$ cat src/rtl/prog_timer_if.sv
// Control/status bundle for prog_timer: master drives the run controls, slave is the timer.
interface prog_timer_if #(
    parameter int WIDTH = 16,
    parameter int PRE_W = 8
);
    logic             start;
    logic             enable;
    logic             abort;
    logic             periodic;
    logic [WIDTH-1:0] load_val;
    logic [PRE_W-1:0] prescale;
    logic             trigger;
    logic             busy;
    logic             done;
    logic             cfg_err;
    logic [WIDTH-1:0] count;
    logic [1:0]       state;

    modport master (
        output start, enable, abort, periodic, load_val, prescale,
        input  trigger, busy, done, cfg_err, count, state
    );

    modport slave (
        input  start, enable, abort, periodic, load_val, prescale,
        output trigger, busy, done, cfg_err, count, state
    );
endinterface

$ cat src/rtl/prog_timer.sv
// One-shot/periodic down-counting timer with prescaler; trigger pulses the cycle after the
// N*(P+1)-th clock from start. No backpressure: enable=0 pauses, abort/start act immediately.
module prog_timer #(
    parameter int WIDTH = 16,
    parameter int PRE_W = 8
) (
    input  logic        clk,
    input  logic        reset,
    prog_timer_if.slave tif
);
    typedef enum logic [1:0] {
        IDLE  = 2'd0,
        COUNT = 2'd1,
        DONE  = 2'd2,
        PAUSE = 2'd3
    } state_t;

    state_t           st;
    logic [WIDTH-1:0] cnt;
    logic [PRE_W-1:0] pre;
    logic [WIDTH-1:0] n_lat;
    logic [PRE_W-1:0] p_lat;
    logic             per_lat;
    logic             trigger_q;
    logic             cfg_err_q;
    logic             busy_q;
    logic             done_q;

    always_ff @(posedge clk) begin
        if (reset) begin
            st        <= IDLE;
            cnt       <= '0;
            pre       <= '0;
            n_lat     <= '0;
            p_lat     <= '0;
            per_lat   <= 1'b0;
            trigger_q <= 1'b0;
            cfg_err_q <= 1'b0;
            busy_q    <= 1'b0;
            done_q    <= 1'b0;
        end else begin
            trigger_q <= 1'b0;
            cfg_err_q <= 1'b0;
            if (tif.abort) begin
                st     <= IDLE;
                cnt    <= '0;
                pre    <= '0;
                busy_q <= 1'b0;
                done_q <= 1'b0;
            end else if (tif.start) begin
                if (tif.load_val != '0) begin
                    n_lat   <= tif.load_val;
                    p_lat   <= tif.prescale;
                    per_lat <= tif.periodic;
                    cnt     <= tif.load_val;
                    pre     <= '0;
                    st      <= COUNT;
                    busy_q  <= 1'b1;
                    done_q  <= 1'b0;
                end else begin
                    cfg_err_q <= 1'b1;
                end
            end else begin
                case (st)
                    // Leaving PAUSE counts in the same cycle, so k cycles with enable low
                    // delay expiry by exactly k cycles.
                    COUNT, PAUSE: begin
                        if (!tif.enable) begin
                            st <= PAUSE;
                        end else begin
                            st <= COUNT;
                            if (pre == p_lat) begin
                                pre <= '0;
                                if (cnt == WIDTH'(1)) begin
                                    trigger_q <= 1'b1;
                                    if (per_lat) begin
                                        cnt <= n_lat;
                                    end else begin
                                        cnt    <= '0;
                                        st     <= DONE;
                                        busy_q <= 1'b0;
                                        done_q <= 1'b1;
                                    end
                                end else begin
                                    cnt <= cnt - WIDTH'(1);
                                end
                            end else begin
                                pre <= pre + PRE_W'(1);
                            end
                        end
                    end
                    default: begin
                    end
                endcase
            end
        end
    end

    assign tif.trigger = trigger_q;
    assign tif.cfg_err = cfg_err_q;
    assign tif.busy    = busy_q;
    assign tif.done    = done_q;
    assign tif.count   = cnt;
    assign tif.state   = st;
endmodule

$ cat src/flat_wrapper.sv
// flat-port wrapper written by rule: the top's interface ports become plain ports
module prog_timer_flat 
#(
    parameter int WIDTH = 16,
    parameter int PRE_W = 8
)
  (clk, reset, tif_start, tif_enable, tif_abort, tif_periodic, tif_load_val, tif_prescale, tif_trigger, tif_busy, tif_done, tif_cfg_err, tif_count, tif_state);
  prog_timer_if #(.WIDTH(WIDTH), .PRE_W(PRE_W)) tif_i ();
  input  logic clk;
  input  logic reset;
  input wire logic [$bits(tif_i.start)-1:0] tif_start;
  input wire logic [$bits(tif_i.enable)-1:0] tif_enable;
  input wire logic [$bits(tif_i.abort)-1:0] tif_abort;
  input wire logic [$bits(tif_i.periodic)-1:0] tif_periodic;
  input wire logic [$bits(tif_i.load_val)-1:0] tif_load_val;
  input wire logic [$bits(tif_i.prescale)-1:0] tif_prescale;
  output wire logic [$bits(tif_i.trigger)-1:0] tif_trigger;
  output wire logic [$bits(tif_i.busy)-1:0] tif_busy;
  output wire logic [$bits(tif_i.done)-1:0] tif_done;
  output wire logic [$bits(tif_i.cfg_err)-1:0] tif_cfg_err;
  output wire logic [$bits(tif_i.count)-1:0] tif_count;
  output wire logic [$bits(tif_i.state)-1:0] tif_state;
  assign tif_i.start = tif_start;
  assign tif_i.enable = tif_enable;
  assign tif_i.abort = tif_abort;
  assign tif_i.periodic = tif_periodic;
  assign tif_i.load_val = tif_load_val;
  assign tif_i.prescale = tif_prescale;
  assign tif_trigger = tif_i.trigger;
  assign tif_busy = tif_i.busy;
  assign tif_done = tif_i.done;
  assign tif_cfg_err = tif_i.cfg_err;
  assign tif_count = tif_i.count;
  assign tif_state = tif_i.state;
  prog_timer #(.WIDTH(WIDTH), .PRE_W(PRE_W)) u_core (.clk(clk), .reset(reset), .tif(tif_i));
endmodule
$ cat config.mk
export PLATFORM = asap7
export DESIGN_NAME = prog_timer_flat
export DESIGN_NICKNAME = d
export VERILOG_FILES = /design/src/rtl/prog_timer_if.sv /design/src/rtl/prog_timer.sv /design/src/flat_wrapper.sv
export SDC_FILE = /design/constraint.sdc
export NUM_CORES = 1
export LEC_CHECK = 0
export BUFFER_PORTS_ARGS = -buffer_cell BUFx2_ASAP7_75t_R
export CORE_MARGIN = 1.5
export CORE_UTILIZATION = 45
export CORNER = WC
export CTS_CLUSTER_SIZE = 28
export DETAILED_ROUTE_END_ITERATION = 6
export PLACE_DENSITY = 0.79
export SLEW_MARGIN = 10
export SYNTH_ARGS = -nofsm -noshare
export SYNTH_HDL_FRONTEND = slang
export SYNTH_SLANG_ARGS = --single-unit
$ cat constraint.sdc
# times in ps, capacitances in fF
create_clock -name clk -period 580 [get_ports clk]
set_clock_uncertainty 15 [all_clocks]
set_input_delay 29 -clock clk [delete_from_list [all_inputs] [get_ports clk]]
set_output_delay 29 -clock clk [all_outputs]
set_load 5 [all_outputs]
==> flow_summary.yaml, run 1 <==
synthesis:
  synth_nets: 413
  synth-warning-count: 1
  netlist_area_um2: 46.8
  ys_ff_latch: 55
  synth_cell_types: 34
  seq_area_frac_synth: 0.343
  avgSynthCellArea_um2: 0.122
  synth.most_common_cell: "DFFHQNx1"
  syn_inst: 383
  ys_top_cells_by_area: "DFFHQNx1 (34%), OA211x2 (7.7%), NAND2x1 (6.9%), BUFx2 (6.7%), XNOR2x2 (5.1%)"
  synth_top_area_cell: "DFFHQNx1"
  synth_top_cell_area_share: 0.343
  yosys-top-cells-count: "DFFHQNx1 (55), INVx1 (48), BUFx2 (43)"
  synth-async-reset-ratio: 0
  synth_flop_cell: "DFFHQNx1"
worst_setup_path:
  worst_setup_path_end_kind: "register"
  slowest_delay_ps: 139
  path_cells: "XNOR2x2, AND4x1, AO21x1, AOI21x1, AO32x1"
  required_ps: 634
  critPathKind: "reg2reg"
  cp_max_fo: 22
  crit_path_top_delay_cell: "DFFHQNx1"
  startpoint_type: "register"
  worstPathArrival_ps: 584
final_layout:
  fillers: 515
  drive_gt1_frac: 0.448
  fin_area_um2: 53.2
  antennaDiodeCount: 0
  area_growth_pct: 13.6
  stdcell_count: 518
  finalNetCount: 473
clocking:
  h-tree-depth: 2
  clk_pin_slew_ps: 81
  cts_made_buffers: 5
  cts_tree: "built"
  cts_setup_buffers: 0
  worstSkewPairLatency_ps: 93
  numClockSinks: 55
  clockBufferDepth: 2
  clockRootBuffer: "BUFx2"
sta:
  fin_crit_sh: 0.913
  slew_violations: 0
  hold_viol: 0
  period_minus_slack_ps: 530
  setup_violations: 0
  rsz0062_at_grt: "false"
  tightest_slew_ps: 232
  holdWs_ps: 7.98
  finalSetupTns_ps: 0
  slew_headroom: 0.275
  clock.fmax_mhz: 1890
die:
  ios: 52
  dieHeight_um: 13.2
  fp-row-count: 37
  dieArea_um2: 174
  core-area_um2: 101
  die_w_um: 13.2
  initial_core_util: 0.461
power_and_ir_drop:
  power.internal_mw: 0.139
  ir_worst_vdd_mv: 1.12
  p_sw_frac: 0.292
  finalPower_mw: 0.197
  power.switching_mw: 0.0573
  p_seq_frac: 0.496
  p_per_area_nw_per_um2: 3700
  power_frac_comb: 0.280
  power.leakage_nw: 615
  p_clk_frac: 0.224
routing:
  num_vias: 3617
  m3_length_um: 471
  wl_per_cell_um: 1.89
  post_drt_via_cell_ratio: 6.98
  drt_first_pass_iters: 4
  wl_m4_um: 91
  routed_wl_um: 978
  ant_nets: 0
  wl_m2_um: 379
  drc: 0
  drt_iter0_drc: 116
worst_hold_path:
  hp-class: "in2reg"
global_routing:
  grt_max_degree: 33
  grt_pass1_vias: 3342
  grt_pass1_wl_um: 1580
  grt_usage: 0.0679
  grt_overflow: 0
placement:
  dp.cells: 450
  gp_congestion: 0.547
  place_hpwl_um: 694
  place_area_um2: 48.1
  portBuffers: 51
flow_run:
  maxCapViolations: 0
status:
  status: "complete, no violations"
==> flip-flops by register name, summed over array words and instances (netlist names) <==
register	count
u_core.tif.busy	1
u_core.pre	8
u_core.per_lat	1
u_core.p_lat	8
u_core.tif.cfg_err	1
u_core.tif.trigger	1
u_core.n_lat	16
u_core.tif.done	1
u_core.tif.count	16
u_core.tif.state	2
==> worst max-delay path, delay by kind of cell, from the launching register on <==
family | cells | cell delay (ps)
AO/OA/AOI/OAI | 3 | 245
flip-flops | 1 | 139
XOR/XNOR | 1 | 73
AND/OR/NAND/NOR | 1 | 30
==> area by class of cell <==
| type | instances | area [um2] | area share |
|---|---|---|---|
| Sequential cell | 55 | 16.0 | 0.302 |
| Multi-Input combinational cell | 217 | 23.6 | 0.443 |
| Clock inverter | 1 | 0.0729 | 0.00137 |
| Inverter | 49 | 2.16 | 0.0406 |
| Clock buffer | 7 | 0.685 | 0.0129 |
| Tap cell | 74 | 2.16 | 0.0406 |
| Timing Repair Buffer | 115 | 8.50 | 0.160 |
==> cells in the final DEF (no fill, tap or decap), types with 7 or more instances in the layout <==
cell type and n:
XNOR2x2 15, AO32x1 14, AND5x1 11, OR4x1 8
AND3x1 16, INVx1 48, DFFHQNx1 55, BUFx2 118
OR2x2 19, AND4x1 9, AO221x1 7, NAND2x1 37
AO21x1 10, OR3x1 11, OA211x2 31
==> kinds of logic (layout without fill, tap and decap cells) <==
logic type,after synthesis,count (layout),synth area share
AO/OA/AOI/OAI,79,79,0.203
XOR/XNOR,15,15,0.0514
buffers and inverters,111,172,0.154
flip-flops,55,55,0.343
AND/OR/NAND/NOR,123,123,0.249
==> power groups by stage <==
stage	Sequential, mW	Combinational (mW)	Clock (mW)
final	0.0975	0.0551	0.0440
after global routing	0.0979	0.0575	0.0466
after CTS	0.0975	0.0547	0.0439
after detailed placement	0.101	0.0493	0
after global placement	0.101	0.0488	0
after floorplan	0.100	0.0460	0
==> worst paths after layout <==
kind	startpoint	to	slack (ps)	cells past startpoint
worst min-delay path	tif_periodic	u_core.per_lat$_SDFFE_PP0P_	8	4
worst max register to register	u_core.pre[0]$_SDFFE_PP0P_	u_core.tif.count[4]$_SDFFE_PP0P_	50	5
worst min register to register	u_core.pre[4]$_SDFFE_PP0P_	u_core.pre[4]$_SDFFE_PP0P_	92	2
worst max-delay path	u_core.pre[0]$_SDFFE_PP0P_	u_core.tif.count[4]$_SDFFE_PP0P_	50	5
==> layer usage <==
layer  up-vias  part of all wire  global-route usage
M1        1414                 -                   -
M6           0                 0                   0
M3         249              0.48               0.138
M7           -                 0                   0
M2        1916              0.39               0.153
M5           0             0.037              0.0230
M4          38             0.093              0.0155
==> metrics by stage <==
step | utilization | setup WS (ps)
after global placement | 0.474 | 47.6
final | 0.524 | 50.5
after detailed placement | 0.474 | 44.1
after global routing | 0.524 | 34.5
after CTS | 0.524 | 56.6
after floorplan | - | 94.8
==> timing repair <==
action	4_1_cts	5_1_grt
hold buffers	60	0
resized for setup	0	0
endpoints found under the hold margin	47	0
Note: power is estimated with default switching activity, not from simulation.
==> run 2: changes to the inputs <==
--- a/config.mk
+++ b/config.mk
@@ -11,7 +11,7 @@
 export CORNER = WC
 export CTS_CLUSTER_SIZE = 28
 export DETAILED_ROUTE_END_ITERATION = 6
-export PLACE_DENSITY = 0.79
+export PLACE_DENSITY = 0.64
 export SLEW_MARGIN = 10
 export SYNTH_ARGS = -nofsm -noshare
 export SYNTH_HDL_FRONTEND = slang
==> flow_summary.yaml, run 2 (synthesis results as in run 1) <==
status:
  status: "complete, no violations"
final_layout:
  multi_input_area_um2: 23.6
  finalNetCount: 477
  antennaDiodeCount: 0
  final_util: 0.527
  fillers: 594
  area.sequential_um2: 16.0
  drive_gt1_frac: 0.453
  mostFrequentLayoutCells: "BUFx2 (124), DFFHQNx1 (55), INVx1 (48), NAND2x1 (37), OA211x2 (31)"
  layout_commonest_cell: "BUFx2"
  area_growth_pct: 14.1
worst_setup_path:
  cp_max_fo: 11
  slowest_delay_ps: 122
  startpoint_type: "register"
  worstPathArrival_ps: 546
  crit_path_top_delay_cell: "DFFHQNx1"
  critPathKind: "reg2reg"
  worst-path-buf-inv: 1
  worst_setup_path_end_kind: "register"
  path_delay_family: "simple AND/OR/NAND/NOR gates"
  path_cells: "INVx2, AND4x1, AND5x1, AO221x1, AO32x1"
  required_ps: 632
sta:
  clock.fmax_mhz: 2030
  setup_violations: 0
  setup_ws_ps: 86.6
  hold_viol: 0
  fin_crit_sh: 0.851
  finalSetupTns_ps: 0
  rsz0062_at_grt: "false"
  tightest_slew_ps: 231
  slew_violations: 0
  holdWs_ps: 11.9
  period_minus_slack_ps: 493
  slew_headroom: 0.279
routing:
  post_drt_via_cell_ratio: 6.72
  ant_nets: 0
  wl_per_cell_um: 1.85
  drt_iter0_drc: 139
  drt_first_pass_iters: 4
  wl_m4_um: 82
  routed_wl_um: 966
  drc: 0
  m3_length_um: 454
  num_vias: 3508
  wl_m2_um: 396
die:
  ios: 52
  initial_core_util: 0.461
  die_w_um: 13.2
  dieArea_um2: 174
  core-area_um2: 101
  dieHeight_um: 13.2
  fp-row-count: 37
placement:
  place_hpwl_um: 689
  post-place-ws_ps: 99.6
  gp_congestion: 0.564
  portBuffers: 51
global_routing:
  grt_max_degree: 35
  grt_overflow: 0
  grt_usage: 0.0678
  grt_pass1_vias: 3288
  grt_pass1_wl_um: 1570
clocking:
  h-tree-depth: 2
  cts_resized: 0
  cts_tree: "built"
  clockBufferDepth: 2
  hold_buffers: 60
  numClockSinks: 55
  cts_setup_buffers: 0
  clockRootBuffer: "BUFx2"
  worstSkewPairLatency_ps: 90
  clk_pin_slew_ps: 75
  cts_made_buffers: 5
power_and_ir_drop:
  power.leakage_nw: 618
  p_per_area_nw_per_um2: 3650
  ir_worst_vdd_mv: 1.24
worst_hold_path:
  hp-class: "in2reg"
flow_run:
  maxCapViolations: 0
## run 2: final timing paths
path	startpoint	endpoint	slack (ps)	depth (start not counted)
max	u_core.tif.count[0]$_SDFFE_PP0P_	u_core.tif.count[2]$_SDFFE_PP0P_	87	5
min	tif_load_val[1]	u_core.tif.count[1]$_SDFFE_PP0P_	12	4
max reg2reg	u_core.tif.count[0]$_SDFFE_PP0P_	u_core.tif.count[2]$_SDFFE_PP0P_	87	5
min reg2reg	u_core.tif.state[1]$_SDFFE_PP0P_	u_core.tif.state[1]$_SDFFE_PP0P_	91	2
## run 2: area by class of cell
cell class | count | share of cell area
multi-input cells | 217 | 0.441
repair buffers | 119 | 0.164
flip-flops and latches | 55 | 0.300
inverters | 49 | 0.0404
well taps | 74 | 0.0404
clock buffers | 8 | 0.0134
## run 2: where the power goes
group | total [mW] | switching, mW | internal [mW]
registers | 0.0973 | 0.00377 | 0.0934
clock network | 0.0421 | 0.0269 | 0.0152
logic | 0.0554 | 0.0252 | 0.0297
total | 0.195 | 0.0559 | 0.138
## run 2: metal layers
metal	global-route usage	share of wire
M2	0.159	0.41
M6	0	0
M3	0.128	0.47
M4	0.0228	0.085
M5	0.0205	0.034
M7	0	0
## run 2: per-stage QoR
stage          power (mW)  std cells  instance area, um2
2_1_floorplan       0.146        383                46.8
6_report            0.195        522                53.4
3_3_place_gp        0.150        453                48.2
4_1_cts             0.195        521                53.3
5_1_grt             0.201        522                53.4
3_5_place_dp        0.151        453                48.2
## run 2: worst min-delay path: stages
cell	delay, ps
BUFx2	23
BUFx2	29
OR2x2	34
AO32x1	37
==> run 3: changes to the inputs <==
--- a/config.mk
+++ b/config.mk
@@ -5,13 +5,14 @@
 export SDC_FILE = /design/constraint.sdc
 export NUM_CORES = 1
 export LEC_CHECK = 0
+export ABC_AREA = 1
 export BUFFER_PORTS_ARGS = -buffer_cell BUFx2_ASAP7_75t_R
 export CORE_MARGIN = 1.5
 export CORE_UTILIZATION = 45
 export CORNER = WC
 export CTS_CLUSTER_SIZE = 28
 export DETAILED_ROUTE_END_ITERATION = 6
-export PLACE_DENSITY = 0.64
+export PLACE_DENSITY = 0.63
 export SLEW_MARGIN = 10
 export SYNTH_ARGS = -nofsm -noshare
 export SYNTH_HDL_FRONTEND = slang
==> constraint.sdc (replaced) <==
# times in ps, capacitances in fF
create_clock -name clk -period 560 [get_ports clk]
set_clock_uncertainty 15 [all_clocks]
set_input_delay 28 -clock clk [delete_from_list [all_inputs] [get_ports clk]]
set_output_delay 28 -clock clk [all_outputs]
set_load 5 [all_outputs]
==> flow_summary.yaml, run 3 <==
synthesis:
  synth_nets: 462
  synth-warning-count: 1
  synth_flop_cell: "DFFHQNx1"
  synth.most_common_cell: "NOR2x1"
  avgSynthCellArea_um2: 0.131
  synth_top_area_cell: "DFFHQNx1"
  synth-async-reset-ratio: 0
  ys_ff_latch: 55
  ys_top_cells_by_area: "DFFHQNx1 (28%), NOR2x1 (11%), AOI211x1 (8.4%), NAND2x1 (7.7%), AOI21x1 (6.6%)"
  syn_inst: 432
  yosys-top-cells-count: "NOR2x1 (69), DFFHQNx1 (55), NAND2x1 (50)"
  synth_cell_types: 30
  seq_area_frac_synth: 0.284
  synth_top_cell_area_share: 0.284
  netlist_area_um2: 56.4
final_layout:
  area_growth_pct: 16.4
  fillers: 664
  layout_commonest_cell: "BUFx2"
  finalNetCount: 558
  antennaDiodeCount: 0
  mostFrequentLayoutCells: "BUFx2 (109), NOR2x1 (69), DFFHQNx1 (55), NAND2x1 (50), INVx1 (33)"
  drive_gt1_frac: 0.371
  fin_area_um2: 65.7
flow_run:
  maxCapViolations: 0
routing:
  num_vias: 3873
  routed_wl_um: 1120
  ant_nets: 0
  drc: 0
  wl_per_cell_um: 1.83
  drt_iter0_drc: 28
  drt_first_pass_iters: 2
  post_drt_via_cell_ratio: 6.34
sta:
  fin_crit_sh: 0.855
  slew_violations: 0
  tightest_slew_ps: 224
  finalSetupTns_ps: 0
  setup_violations: 0
  clock.fmax_mhz: 2090
  slew_headroom: 0.299
  holdWs_ps: 5.71
  rsz0062_at_grt: "false"
  hold_viol: 0
  period_minus_slack_ps: 479
placement:
  place_hpwl_um: 843
  place_area_um2: 61.1
  gp_congestion: 0.522
  portBuffers: 51
worst_setup_path:
  required_ps: 608
  cp_max_fo: 18
  worstPathArrival_ps: 527
  path_cells: "XNOR2x1, NAND2x1, NOR2x1, AOI21x1, NOR2x2, OAI21x1, AOI21x1"
  startpoint: "u_core.pre[0]$_SDFFE_PP0P_"
  rr_worst_depth: 7
  path_common_cell: "AOI21x1"
  crit_path_top_delay_cell: "DFFHQNx1"
  timing.rr.start: "u_core.pre[0]$_SDFFE_PP0P_"
  slowest_delay_ps: 128
  startpoint_type: "register"
  critPathKind: "reg2reg"
  r2r_end: "u_core.tif.count[2]$_SDFFE_PP0P_"
  reg2reg_slack_ps: 81
  worst_setup_path_end_kind: "register"
die:
  fp-row-count: 41
  die_w_um: 14.2
  dieArea_um2: 202
  initial_core_util: 0.456
  core-area_um2: 124
  ios: 52
  dieHeight_um: 14.2
global_routing:
  grt_usage: 0.0712
  grt_max_degree: 51
  grt_overflow: 0
  grt_pass1_wl_um: 1830
  grt_pass1_vias: 3734
worst_hold_path:
  min_from: "tif_enable"
  hp-class: "in2reg"
  hold_end: "u_core.tif.trigger$_SDFF_PP0_"
  holdPathStages: 4
power_and_ir_drop:
  p_per_area_nw_per_um2: 3310
  power.leakage_nw: 723
  ir_worst_vdd_mv: 1.48
  p_clk_frac: 0.217
  power_frac_comb: 0.319
  p_seq_frac: 0.463
  p_sw_frac: 0.342
  power.internal_mw: 0.142
  power.switching_mw: 0.0744
clocking:
  cts_resized: 0
  worstSkewPairLatency_ps: 87
  clockRootBuffer: "BUFx4"
  cts_made_buffers: 5
  clk_pin_slew_ps: 46
  cts_tree: "built"
  numClockSinks: 55
  h-tree-depth: 2
  clockBufferDepth: 2
status:
  status: "complete, no violations"
run 3: cell count changes in the layout (fill, tap and decap cells not counted), moves of 13 or more:
cell,delta
AND2x2,+17
AO32x1,-14
AOI211x1,+26
AOI21x1,+26
BUFx2,-15
INVx1,-15
NAND2x1,+13
NAND3x1,+17
NOR2x1,+64
NOR2x2,+13
OA211x2,-31
OAI21x1,+24
OR2x2,-13
run 3: worst max-delay path by stage:
stage                                            end  slack [ps]  depth (start not counted)
CTS                 u_core.tif.count[2]$_SDFFE_PP0P_          79                          7
finish              u_core.tif.count[2]$_SDFFE_PP0P_          81                          7
global placement    u_core.tif.count[2]$_SDFFE_PP0P_          91                          7
detailed placement  u_core.tif.count[2]$_SDFFE_PP0P_          86                          7
floorplan           u_core.tif.count[0]$_SDFFE_PP0P_         140                          7
global route        u_core.tif.count[2]$_SDFFE_PP0P_          59                          7
run 3: logic make-up (layout without fill, tap and decap cells):
kind of cell / count (synthesis) / count (layout) / share of synthesized area
AOI/OAI and AO/OA: 101 / 101 / 0.231
xor gates and xnor gates: 18 / 18 / 0.0514
buffers and inverters: 59 / 156 / 0.0690
DFF: 55 / 55 / 0.284
and+or+nand+nor: 199 / 199 / 0.365
run 3: what timing repair did:
| action | CTS | global route |
|---|---|---|
| hold endpoints to repair | 38 | 0 |
| setup buffers | 0 | 0 |
| hold buffers | 51 | 0 |
run 3: layout make-up:
type,count,area (um2),area share
repair buffers,109,8.02,0.122
inverters,39,1.90,0.0289
well taps,82,2.39,0.0364
clock buffers,8,0.816,0.0124
multi-input cells,318,36.5,0.556
flip-flops and latches,55,16.0,0.244
run 3: critical path: cells and delay by family (launching register included):
kind | cells | cell delay, ps
AO/OA/AOI/OAI | 3 | 104
AND/OR/NAND/NOR | 3 | 150
XOR/XNOR | 1 | 54
flip-flops | 1 | 128
run 3: power groups by stage:
stage / logic [mW] / registers, mW / clock network (mW)
floorplan: 0.0555 / 0.104 / 0
global placement: 0.0648 / 0.105 / 0
detailed placement: 0.0649 / 0.105 / 0
CTS: 0.0699 / 0.101 / 0.0486
global route: 0.0732 / 0.101 / 0.0509
finish: 0.0695 / 0.101 / 0.0473
run 3: metrics by stage:
step	utilization	std cells	setup WS (ps)	power (mW)
5_1_grt	0.531	611	59.0	0.225
3_5_place_dp	0.494	552	85.8	0.170
2_1_floorplan	-	432	140	0.159
6_report	0.531	611	81.0	0.218
4_1_cts	0.531	611	79.3	0.219
3_3_place_gp	0.494	552	90.7	0.169
run 3: layer usage:
layer | vias up | wire length, um | GRT usage
M5 | 0 | 41 | 0.0203
M4 | 36 | 71 | 0.0195
M2 | 2108 | 455 | 0.161
M7 | - | 0 | 0
M1 | 1590 | - | -
M3 | 139 | 551 | 0.145
M6 | 0 | 0 | 0
